**src/rtl/period_meter.sv**
```systemverilog
// rtl/period_meter.sv - period, high-time and lock monitor for a slow asynchronous square wave
module period_meter #(
  parameter int CNT_W      = 16,
  parameter int LOCK_COUNT = 4,
  parameter int TOL        = 0
) (
  input  logic             clk,
  input  logic             rst,
  input  logic             en,
  input  logic             sig_in,
  output logic [CNT_W-1:0] period,
  output logic [CNT_W-1:0] high_time,
  output logic             valid,
  output logic             locked,
  output logic             overflow
);

  localparam int MW = $clog2(LOCK_COUNT + 1);
  localparam logic [MW-1:0]    LOCK_MAX = MW'(LOCK_COUNT);
  localparam logic [CNT_W-1:0] CNT_MAX  = {CNT_W{1'b1}};
  localparam logic [CNT_W:0]   TOL_W    = (CNT_W+1)'(TOL);

  typedef enum logic {IDLE, MEASURE} state_t;

  state_t           state;
  logic             s1, s2, s3;
  logic             rise, fall;
  logic [CNT_W-1:0] cnt;
  logic [CNT_W-1:0] hi_shadow;
  logic [CNT_W-1:0] prev;
  logic [MW-1:0]    match_cnt;
  logic [CNT_W:0]   cnt_inc;
  logic [CNT_W:0]   pdiff;
  logic             match;

  // s1/s2 resynchronise sig_in; s3 is the one-cycle history for edge detection
  always_ff @(posedge clk or negedge rst) begin
    if (!rst) begin
      s1 <= 1'b0;
      s2 <= 1'b0;
      s3 <= 1'b0;
    end else begin
      s1 <= sig_in;
      s2 <= s1;
      s3 <= s2;
    end
  end

  assign rise = s2 & ~s3;
  assign fall = ~s2 & s3;

  // one bit wider so a period of exactly 2^CNT_W still compares correctly
  assign cnt_inc = {1'b0, cnt} + (CNT_W+1)'(1);
  assign pdiff   = (cnt_inc >= {1'b0, prev}) ? (cnt_inc - {1'b0, prev})
                                             : ({1'b0, prev} - cnt_inc);
  assign match   = (pdiff <= TOL_W);

  // measurement FSM: counts between rises, captures results and tracks lock
  always_ff @(posedge clk or negedge rst) begin
    if (!rst) begin
      state     <= IDLE;
      cnt       <= '0;
      hi_shadow <= '0;
      prev      <= '0;
      match_cnt <= '0;
      period    <= '0;
      high_time <= '0;
      valid     <= 1'b0;
      locked    <= 1'b0;
      overflow  <= 1'b0;
    end else begin
      valid <= 1'b0;
      if (!en) begin
        state     <= IDLE;
        cnt       <= '0;
        locked    <= 1'b0;
        match_cnt <= '0;
      end else if (state == IDLE) begin
        // first rise only opens the window; nothing to report yet
        cnt <= '0;
        if (rise) state <= MEASURE;
      end else begin
        if (rise) begin
          period    <= cnt_inc[CNT_W-1:0];
          high_time <= hi_shadow;
          prev      <= cnt_inc[CNT_W-1:0];
          valid     <= 1'b1;
          overflow  <= 1'b0;
          cnt       <= '0;
          if (match_cnt == '0) begin
            match_cnt <= MW'(1);
          end else if (match) begin
            if (match_cnt != LOCK_MAX) match_cnt <= match_cnt + MW'(1);
            if (match_cnt >= LOCK_MAX - MW'(1)) locked <= 1'b1;
          end else begin
            match_cnt <= MW'(1);
            locked    <= 1'b0;
          end
        end else if (cnt == CNT_MAX) begin
          // no rise within the counter range: give up and wait for a fresh start
          overflow  <= 1'b1;
          locked    <= 1'b0;
          match_cnt <= '0;
          cnt       <= '0;
          state     <= IDLE;
        end else begin
          cnt <= cnt_inc[CNT_W-1:0];
          if (fall) hi_shadow <= cnt_inc[CNT_W-1:0];
        end
      end
    end
  end

endmodule

```
**config.mk**
```make
export PLATFORM = ihp-sg13g2
export DESIGN_NAME = period_meter
export DESIGN_NICKNAME = d
export VERILOG_FILES = /design/src/rtl/period_meter.sv
export SDC_FILE = /design/constraint.sdc
export NUM_CORES = 1
export LEC_CHECK = 0
export BUFFER_PORTS_ARGS = -buffer_cell sg13g2_buf_2
export CAP_MARGIN = 20
export CORE_ASPECT_RATIO = 0.7
export CORE_MARGIN = 20
export CORE_UTILIZATION = 49
export DETAILED_ROUTE_END_ITERATION = 16
export PLACE_DENSITY = 0.79
export SLEW_MARGIN = 20
export SYNTH_ARGS = -nofsm -noshare
export SYNTH_HDL_FRONTEND = slang
export SYNTH_SLANG_ARGS = --single-unit
```
**constraint.sdc**
```tcl
create_clock -name clk -period 1.8 [get_ports clk]
set_clock_uncertainty 0.15 [all_clocks]
set_input_delay 0.27 -clock clk [delete_from_list [all_inputs] [get_ports clk]]
set_output_delay 0.27 -clock clk [all_outputs]
set_load 0.1 [all_outputs]
```
## Word-level counts from Yosys, hierarchy flattened

Cells that the tools add are included.

| word-level totals | value |
|---|---|
| bits in registers | 74 |
| input port bits | 4 |
| output and inout bits | 35 |
| logic and storage cells | 67 |

| operators by class | value |
|---|---|
| add/subtract/negate cells | 4 |
| magnitude comparators | 3 |
| eq/ne operators | 7 |
| mux-type cells | 28 |
| bitwise operators | 6 |
| reduce and logical (&&, ||, !) cells | 7 |

Operator list:

| cell | number |
|---|---|
| 2-to-1 mux 16 bit | 4 |
| 2-to-1 mux 3 bit | 7 |
| adder 16 x 1 -> 17 bit (second input constant) | 1 |
| greater-or-equal comparator 17 x 16 -> 1 bit | 1 |
| <= comparator 17 x 1 -> 1 bit (second input constant) | 1 |
| 2-to-1 mux 17 bit | 1 |
| subtractor 16 x 17 -> 17 bit | 1 |
| subtractor 17 x 16 -> 17 bit | 1 |
| == test 16 bit (second input constant) | 1 |
| 2-to-1 mux 1 bit | 16 |
| AND reduction 3 bit | 3 |
| != test 3 bit (second input constant) | 2 |
| != test 5 x 3 -> 1 bit (second input constant) | 1 |
| AND reduction 5 bit | 1 |
| != test 4 x 3 -> 1 bit (second input constant) | 1 |
| NOT 1 bit | 4 |
| AND reduction 4 bit | 1 |
| adder 3 x 1 -> 3 bit (second input constant) | 1 |
| greater-or-equal comparator 3 x 2 -> 1 bit (second input constant) | 1 |
| logical NOT 3 bit | 1 |
| != test 3 x 1 -> 1 bit (second input constant) | 1 |
| bitwise AND 1 bit | 2 |
| != test 2 x 1 -> 1 bit (second input constant) | 1 |
| nonzero test 2 bit | 1 |

## Logic depth before layout (Yosys ltp)

Gate-level depths: netlist of run 1.

| depth | value |
|---|---|
| depth after elaboration | 9 |
| mapped depth | 9 |
| depth with buffers taken out | 7 |

## Worst setup path after synthesis of run 1

No wires, ideal clock.

| path | value |
|---|---|
| path kind | register -> register |
| start | register prev[15] |
| end | register match_cnt[0] |
| library setup time | 0.119 ns |
| data arrival time | 1.519 ns |
| required time | 1.531 ns |
| path slack | 0.012 ns |
| cell stages (with the launch flop) | 8 |
| buffers on the path | 0 |
| period minus slack after synthesis | 1.788 ns |
| path through | dfrbpq_1 xnor2_1 mux2_1 mux2_1 or4_1 nor4_2 a21oi_1 a21o_1 |

| on the way | value |
|---|---|
| longest elaborated chain between the ends | 8 |
| elaborated cells between the ends (all ways) | 12 |
| those cells by class | add/sub: 2; order compare: 2; eq/ne: 1; mux: 6; reduce/logical: 1 |

Ends and longest elaborated chain:

| item | RTL line | text |
|---|---|---|
| from (decl) | 30 | `logic [CNT_W-1:0] prev;` |
| from (signal assigned) | 86 | `prev <= cnt_inc[CNT_W-1:0];` |
| subtractor 16 x 17 -> 17 bit, or another cell as far along | 55 | `: ({1'b0, prev} - cnt_inc);` |
| 2-to-1 mux 17 bit * | 54 | `assign pdiff = (cnt_inc >= {1'b0, prev}) ? (cnt_inc - {1'b0, prev})` |
| <= comparator 17 x 1 -> 1 bit * | 56 | `assign match = (pdiff <= TOL_W);` |
| 2-to-1 mux 3 bit | 92 | `end else if (match) begin` |
| 2-to-1 mux 3 bit | 90 | `if (match_cnt == '0) begin` |
| 2-to-1 mux 3 bit | 83 | `if (rise) begin` |
| 2-to-1 mux 3 bit | 78 | `end else if (state == IDLE) begin` |
| 2-to-1 mux 3 bit | 73 | `if (!en) begin` |
| to (signal assigned) | 93 | `if (match_cnt != LOCK_MAX) match_cnt <= match_cnt + MW'(1);` |
| to (decl) | 31 | `logic [MW-1:0] match_cnt;` |

Every way passes the cells marked *; elsewhere a longest branch is shown, timed or not. The select of a mux whose other input is x is not followed.
A chain may end at the register's enable or synchronous reset.

## Worst setup path after layout of run 1

| path | value |
|---|---|
| start | register cnt[3] |
| end | register match_cnt[0] |

| on the way | value |
|---|---|
| longest elaborated chain between the ends | 9 |
| elaborated cells between the ends (all ways) | 15 |
| those cells by class | add/sub: 3; order compare: 2; eq/ne: 3; mux: 6; reduce/logical: 1 |

Ends and longest elaborated chain:

| item | RTL line | text |
|---|---|---|
| from (decl) | 28 | `logic [CNT_W-1:0] cnt;` |
| from (signal assigned) | 107 | `cnt <= cnt_inc[CNT_W-1:0];` |
| adder 16 x 1 -> 17 bit | 53 | `assign cnt_inc = {1'b0, cnt} + (CNT_W+1)'(1);` |
| subtractor 16 x 17 -> 17 bit, or another cell as far along | 55 |  |
| 2-to-1 mux 17 bit | 54 |  |
| <= comparator 17 x 1 -> 1 bit | 56 |  |
| 2-to-1 mux 3 bit | 92 |  |
| 2-to-1 mux 3 bit | 90 |  |
| 2-to-1 mux 3 bit | 83 |  |
| 2-to-1 mux 3 bit | 78 |  |
| 2-to-1 mux 3 bit | 73 |  |

Several ways; a longest one is shown, not always the timed one. The select of a mux whose other input is x is not followed.

==> flow_metrics.env, run 1 <==
export IMPL_globalRoute_busiestLayer="Metal2"
export IMPL_clock_fmax_ghz=0.5514
export IMPL_total_leakage_power_uw=0.3411
export IMPL_power_switching_uw=1534
export IMPL_sw_frac_of_total_pct=29.73
export IMPL_max_fanout_violation_count=1
export IMPL_groute_layer_metal3_usage_pct=10.91
export IMPL_grt_first_pass_wirelength_um=17860
export IMPL_finalHoldViolCount=0
export IMPL_first_global_vias=2821
export IMPL_clkSinkCount=74
export IMPL_nWellTaps=0
export IMPL_pwr_share_clk_pct=21.8
export IMPL_global_route_usage_metal2_pct=16.64
export IMPL_place_detailed_instances=416
export IMPL_worstHoldPathCells=0
export IMPL_setup_worst_path_start_class="flop"
export IMPL_globalRoute_totalOverflow=0
export IMPL_vias=2850
export IMPL_p_int_uw=3626
export IMPL_hold_worst_slack_ns=0.04334
export IMPL_postSynthCellCount=342
export IMPL_min_path_type="flop to flop"
export IMPL_most_common_layout_cells="sg13g2_dfrbpq_1, sg13g2_nor2_1, sg13g2_buf_1"
export IMPL_layout_min_cycle_time_ns=1.814
export IMPL_report_final_slew_viol_count=0
export IMPL_cts_path_max_buffers=2
export IMPL_post_route_worst_setup_slack_ns=-0.01357
export IMPL_p_comb_share_pct=24.5
export IMPL_die_height_um=135.4
export IMPL_required_ns=1.88
export IMPL_core_area_um2=12320
export IMPL_timing_max_cap_violations=0
export IMPL_seq_power_share_pct=53.7
export IMPL_areaGrowthSynthToFinish_pct=18.77
export IMPL_syn_avg_cell_area_um2=18.62
export IMPL_netlist_area_um2=6369
export IMPL_vdd_ir_drop_worst_uv=5975
export IMPL_drt_wirelength_per_cell_um=25.53
export IMPL_hpwl_um=8635
export IMPL_postSynthRegisterBits=74
export IMPL_number_of_antenna_violations_at_the_first_check_in_global_routing=0
export IMPL_worstPathMaxFanout=4
export IMPL_cts_root_buffer="sg13g2_buf_4"
export IMPL_fin_crit_sh_pct=100.8
export IMPL_timing_max_slew_rel_slack_pct=89.22
export IMPL_yosysWarnings=1
export IMPL_worst_skew_pair_late_latency_ns=0.34
export IMPL_grt_use_metal4_pct=0.01960
export IMPL_cts_clk_slew_worst_paths_ns=0.03
export IMPL_dpl_instance_area_um2=6958
export IMPL_dr_pass1_iters=4
export IMPL_cp_data_arrival_time_ns=1.89
export IMPL_chipWidth_um=176.3
export IMPL_vias_per_cell=6.291
export IMPL_power_per_standard_cell_area_nw_per_um2=682.2
export IMPL_sequential_element_share_of_the_synthesized_area_pct=56.92
export IMPL_cts_inserted_buffers=17
export IMPL_instances_no_fill=453
export IMPL_insertedDiodeCount=0
export IMPL_setup_repair_after_global_routing_missed_its_margin="true"
export IMPL_cts_htree_levels=4
export IMPL_tightest_slew_ns=0.2703
export IMPL_timing_reg2reg_worst_path_depth=8
export IMPL_timing_final_setup_violations=1
export IMPL_gp_congestion=0.4822
export IMPL_crit_path_end_kind="flop"
export IMPL_synth_ff_type="sg13g2_dfrbpq_1"
export IMPL_overall_die_area_um2=23860
export IMPL_drc=0
export IMPL_ioPinCount=39
export IMPL_grt_start_max_net_pins=17
export IMPL_drt_wl_total_um=11560
export IMPL_path_class="flop to flop"
export IMPL_failing_checks="fanout limit, setup timing"
export IMPL_core_rowCount=24
export IMPL_design_area_um2=7564
export IMPL_place_ws_ns=-0.08050
export IMPL_initial_core_util_pct=51.68
export IMPL_count_of_input_and_output_buffers=38
export IMPL_cts_tree="built"
export IMPL_post_route_cells_drive_above_1_share_pct=15.67
export IMPL_drt_first_iter_violations=176
export IMPL_outcome="complete, but fails checks"
export IMPL_total_power_uw=5161
export IMPL_yosys_cell_types_count=29
export IMPL_mappedNetlistNets=346
export IMPL_fin_nets=453
export IMPL_ant_nets=0
export IMPL_mostFrequentLayoutCell="sg13g2_dfrbpq_1"
export IMPL_track_usage_pct=6.706
==> stage by stage <==
step | TNS (ns) | util, %
floorplan | 0 | -
CTS | -0.0005669 | 60.45
global placement | -0.2163 | 56.46
global route | -0.4425 | 61.38
detailed placement | -0.2411 | 56.46
finish | -0.01357 | 61.38
==> worst max-delay path: stages (launching register included) <==
cell	delay [ns]
sg13g2_dfrbpq_1	0.19
sg13g2_nand4_1	0.13
sg13g2_buf_2	0.12
sg13g2_nor4_2	0.21
sg13g2_mux2_1	0.22
sg13g2_or4_1	0.20
sg13g2_nor4_2	0.24
sg13g2_a21oi_1	0.12
sg13g2_a21o_1	0.12
==> logic make-up after synthesis <==
family	after synthesis	share of synthesized area, %
XOR/XNOR	23	5.242
buffers and inverters	26	3.219
multiplexers	25	7.123
AND/OR/NAND/NOR	140	19.43
AO/OA/AOI/OAI	54	8.061
flip-flops	74	56.92
==> cells in the mapped netlist, types with 2 or more instances <==
cell type,number,area share [%]
sg13g2_xnor2_1,15,3.4
sg13g2_xor2_1,8,1.8
sg13g2_a22oi_1,3,0.51
sg13g2_buf_8,2,0.74
sg13g2_a21oi_1,37,5.3
sg13g2_buf_1,11,1.3
sg13g2_nand2b_1,12,1.7
sg13g2_nor2b_1,9,1.3
sg13g2_dfrbpq_1,74,57
sg13g2_inv_1,11,0.94
sg13g2_mux2_1,25,7.1
sg13g2_nor4_1,6,1.0
sg13g2_nand4_1,11,1.9
sg13g2_or2_1,4,0.57
sg13g2_o21ai_1,9,1.3
sg13g2_nor2_1,56,6.4
sg13g2_nor3_1,6,0.85
sg13g2_nor4_2,2,0.68
sg13g2_and4_1,2,0.46
sg13g2_nand2_1,13,1.5
sg13g2_and2_1,2,0.28
sg13g2_a21o_1,5,1.0
sg13g2_or3_1,2,0.40
sg13g2_or4_1,2,0.46
sg13g2_nand3_1,10,1.4
sg13g2_buf_2,2,0.28
==> what timing repair did <==
| action | CTS | global route |
|---|---|---|
| hold endpoints to repair | 3 | 0 |
| setup buffers | 1 | 10 |
| pin swaps | 1 | 10 |
| gates resized for setup | 1 | 6 |
| hold buffers | 3 | 0 |
| setup endpoints to repair | 4 | 17 |
==> area by class of cell <==
class | count | area (µm²)
fill | 624 | 4759
sequential | 74 | 3629
multi-input combinational | 242 | 2567
timing repair buffer | 103 | 883.6
clock buffer | 17 | 391.9
inverter | 11 | 59.88
clock inverter | 6 | 32.66
==> power groups by stage <==
stage	Clock [µW]	Sequential, µW	Combinational, µW
2_1_floorplan	0	3470	293
3_3_place_gp	0	2780	1250
3_5_place_dp	0	2800	1270
4_1_cts	1140	2780	1280
5_1_grt	1200	2800	1330
6_report	1120	2770	1260
==> routing by layer <==
metal / up-vias / wire, µm
Metal3: 64 / 5357
Metal5: - / 0
Metal4: 0 / 315
Metal1: 1461 / -
Metal2: 1325 / 5890
==> flip-flops by register name, summed over array words and instances, names as in the netlist, 3 cells and up <==
signal     flops
cnt           16
match_cnt      3
prev          16
high_time     16
hi_shadow     16
==> final timing paths <==
path | startpoint | endpoint | slack (ns)
max | cnt[3] | match_cnt[0] | -0.01
min | s1 | s2 | 0.04
max reg2reg | cnt[3] | match_cnt[0] | -0.01
min reg2reg | s1 | s2 | 0.04
max in group asynchronous | rst | hi_shadow[6] | 0.66
min in group asynchronous | rst | s1 | 0.37
No activity file was read; power rests on OpenSTA's default activity.
==> run 2, diff against run 1 <==
--- a/config.mk
+++ b/config.mk
@@ -5,13 +5,15 @@
 export SDC_FILE = /design/constraint.sdc
 export NUM_CORES = 1
 export LEC_CHECK = 0
+export ABC_AREA = 1
 export BUFFER_PORTS_ARGS = -buffer_cell sg13g2_buf_2
 export CAP_MARGIN = 20
 export CORE_ASPECT_RATIO = 0.7
 export CORE_MARGIN = 20
 export CORE_UTILIZATION = 49
 export DETAILED_ROUTE_END_ITERATION = 16
-export PLACE_DENSITY = 0.79
+export PLACE_DENSITY = 0.8
+export REMOVE_ABC_BUFFERS = 1
 export SLEW_MARGIN = 20
 export SYNTH_ARGS = -nofsm -noshare
 export SYNTH_HDL_FRONTEND = slang
==> flow_metrics.env, run 2 <==
export IMPL_outcome="complete, but fails checks"
export IMPL_failing_checks="fanout limit, setup timing"
export IMPL_crit_path_end_kind="flop"
export IMPL_dr_pass1_iters=4
export IMPL_global_route_usage_metal2_pct=16.98
export IMPL_count_of_input_and_output_buffers=38
export IMPL_vias_per_cell=5.767
export IMPL_cp_data_arrival_time_ns=2.26
export IMPL_cp_common_cell="sg13g2_nand2_2"
export IMPL_hold_worst_slack_ns=0.02480
export IMPL_drt_wl_total_um=11780
export IMPL_tightest_slew_ns=0.2423
export IMPL_cts_tree="built"
export IMPL_postSynthRegisterBits=74
export IMPL_post_route_worst_setup_slack_ns=-0.3890
export IMPL_total_leakage_power_uw=0.2907
export IMPL_initial_core_util_pct=52.09
export IMPL_regToRegStartpoint="cnt[1]"
export IMPL_drt_wirelength_per_cell_um=24.69
export IMPL_max_fanout_violation_count=1
export IMPL_reg2reg_slack_ns=-0.39
export IMPL_cts_clk_slew_worst_paths_ns=0.04
export IMPL_insertedDiodeCount=0
export IMPL_report_final_slew_viol_count=0
export IMPL_first_global_vias=2809
export IMPL_clock_fmax_ghz=0.4568
export IMPL_worst_skew_pair_late_latency_ns=0.34
export IMPL_layout_min_cycle_time_ns=2.189
export IMPL_grt_use_metal4_pct=0.3185
export IMPL_sequential_element_share_of_the_synthesized_area_pct=60.86
export IMPL_critPathSlowestCell="sg13g2_dfrbpq_2"
export IMPL_grt_first_pass_wirelength_um=18150
export IMPL_ant_nets=0
export IMPL_cts_path_max_buffers=2
export IMPL_overall_die_area_um2=22720
export IMPL_cts_root_buffer="sg13g2_buf_4"
export IMPL_synth_top_cell_area_share_pct=60.86
export IMPL_setup_worst_path_start_class="flop"
export IMPL_post_route_cells_drive_above_1_share_pct=28.30
export IMPL_cts_inserted_buffers=17
export IMPL_fin_crit_sh_pct=121.6
export IMPL_die_height_um=132.2
export IMPL_leading_cell_type_by_number_of_instances_after_synthesis="sg13g2_dfrbpq_1"
export IMPL_syn_avg_cell_area_um2=18.50
export IMPL_hpwl_um=8170
export IMPL_required_ns=1.87
export IMPL_globalRoute_totalOverflow=0
export IMPL_rr_endpoint="locked"
export IMPL_globalRoute_busiestLayer="Metal2"
export IMPL_yosysWarnings=1
export IMPL_vias=2751
export IMPL_timing_max_cap_violations=0
export IMPL_regArea_um2=3629
export IMPL_chipWidth_um=171.8
export IMPL_setup_tns_ns=-6.384
export IMPL_mostFrequentLayoutCell="sg13g2_buf_1"
export IMPL_netlist_area_um2=5957
export IMPL_core_rowCount=23
export IMPL_groute_layer_metal3_usage_pct=12.14
export IMPL_min_path_type="primary input to asynchronous set/reset pin"
export IMPL_clkSinkCount=74
export IMPL_filler_cell_count=514
export IMPL_ioPinCount=39
export IMPL_path_class="flop to flop"
export IMPL_timing_max_slew_rel_slack_pct=90.34
export IMPL_timing_reg2reg_worst_path_depth=17
export IMPL_multi_input_comb_area_um2=2270
export IMPL_nWellTaps=0
export IMPL_vdd_ir_drop_worst_uv=7657
export IMPL_design_area_um2=7695
export IMPL_synthTopCellsByCount="sg13g2_dfrbpq_1, sg13g2_nand2_1, sg13g2_nor2_1"
export IMPL_worstPathMaxFanout=3
export IMPL_number_of_antenna_violations_at_the_first_check_in_global_routing=0
export IMPL_grt_start_max_net_pins=17
export IMPL_postSynthCellCount=322
export IMPL_total_power_uw=4299
export IMPL_core_area_um2=11430
export IMPL_worstPathBufferInverterCount=2
export IMPL_synth_ff_type="sg13g2_dfrbpq_1"
export IMPL_drt_first_iter_violations=109
export IMPL_areaGrowthSynthToFinish_pct=29.18
export IMPL_dpl_instance_area_um2=6824
export IMPL_cp_slowest_stage_delay_ns=0.20
export IMPL_cpLargestDelayFamily="simple AND/OR/NAND/NOR gates"
export IMPL_setup_repair_after_global_routing_missed_its_margin="true"
export IMPL_track_usage_pct=7.232
export IMPL_synthDominantAreaCellType="sg13g2_dfrbpq_1"
export IMPL_fin_nets=477
export IMPL_gp_congestion=0.4808
export IMPL_drc=0
export IMPL_timing_final_setup_violations=23
export IMPL_power_per_standard_cell_area_nw_per_um2=558.6
export IMPL_cts_htree_levels=4
export IMPL_finalHoldViolCount=0
export IMPL_post_synth_main_area_contributors="sg13g2_dfrbpq_1, sg13g2_nand2_1, sg13g2_nor2_1, sg13g2_mux2_1, sg13g2_o21ai_1"
export IMPL_most_common_layout_cells="sg13g2_buf_1, sg13g2_dfrbpq_1, sg13g2_buf_2"
export IMPL_timing_critical_path_cells="nand2_2 > nor3_2 > nand3_1 > nor3_2 > nand4_1 > buf_1 > nor3_2 > nand3_1 > xor2_1 > xor2_1 > buf_1 > nand4_1 > nand2_2 > nand2_2 > nand2_2 > nand2_2 > nand2_1"
export IMPL_yosys_cell_types_count=24
run 2: metrics by stage:
step	util, %	std cells	setup slack (ns)
global placement	59.62	428	-0.2442
detailed placement	59.68	429	-0.4321
floorplan	-	312	-0.3459
finish	67.30	477	-0.3890
CTS	66.61	479	-0.3324
global route	67.30	477	-0.5520
run 2: worst max-delay path by stage:
stage	start	to	slack, ns	cells after the start
floorplan	cnt[0]	locked	-0.35	15
global placement	cnt[0]	match_cnt[0]	-0.24	19
detailed placement	cnt[0]	hi_shadow[13]	-0.43	14
CTS	cnt[0]	match_cnt[0]	-0.33	17
global route	cnt[0]	match_cnt[0]	-0.55	19
finish	cnt[1]	locked	-0.39	17
run 2: cell type report:
cell class / count / share of cell area (%)
clock buffers: 17 / 5.093
clock inverters: 6 / 0.4244
inverters: 21 / 1.580
multi-input cells: 217 / 29.50
flip-flops and latches: 74 / 47.16
repair buffers: 142 / 16.25
run 2: cell families (layout without fill, tap and decap cells):
family,count (synthesis),after routing,synth area share [%]
mux,16,16,4.874
xor+xnor,19,19,4.630
compound gates,41,41,6.335
buf+inv,31,186,3.259
flops,74,74,60.86
simple gates,141,141,20.04
run 2: where the power goes:
part | internal [µW] | switching (µW)
registers | 2380 | 70.1
logic | 172 | 549
clock network | 679 | 447
run 2: what timing repair did:
item,in CTS,in global routing
gates resized for setup,37,25
endpoints found under the hold margin,1,0
setup endpoints to repair,22,30
setup buffers,27,9
hold buffers,1,0
pin swaps,14,21
run 2: routing by layer:
layer	vias to the layer above	wire, µm
Metal5	-	38
Metal4	3	598
Metal3	98	5358
Metal2	1221	5783
Metal1	1429	-
run 2: worst register-to-register path, stage by stage (launching register included):
cell and delay, ns:
sg13g2_dfrbpq_2 0.20, sg13g2_nand2_2 0.07, sg13g2_nor3_2 0.10, sg13g2_nand3_1 0.14
sg13g2_nor3_2 0.11, sg13g2_nand4_1 0.16, sg13g2_buf_1 0.11, sg13g2_nor3_2 0.08
sg13g2_nand3_1 0.13, sg13g2_xor2_1 0.13, sg13g2_xor2_1 0.20, sg13g2_buf_1 0.11
sg13g2_nand4_1 0.15, sg13g2_nand2_2 0.06, sg13g2_nand2_2 0.06, sg13g2_nand2_2 0.04
sg13g2_nand2_2 0.04, sg13g2_nand2_1 0.03
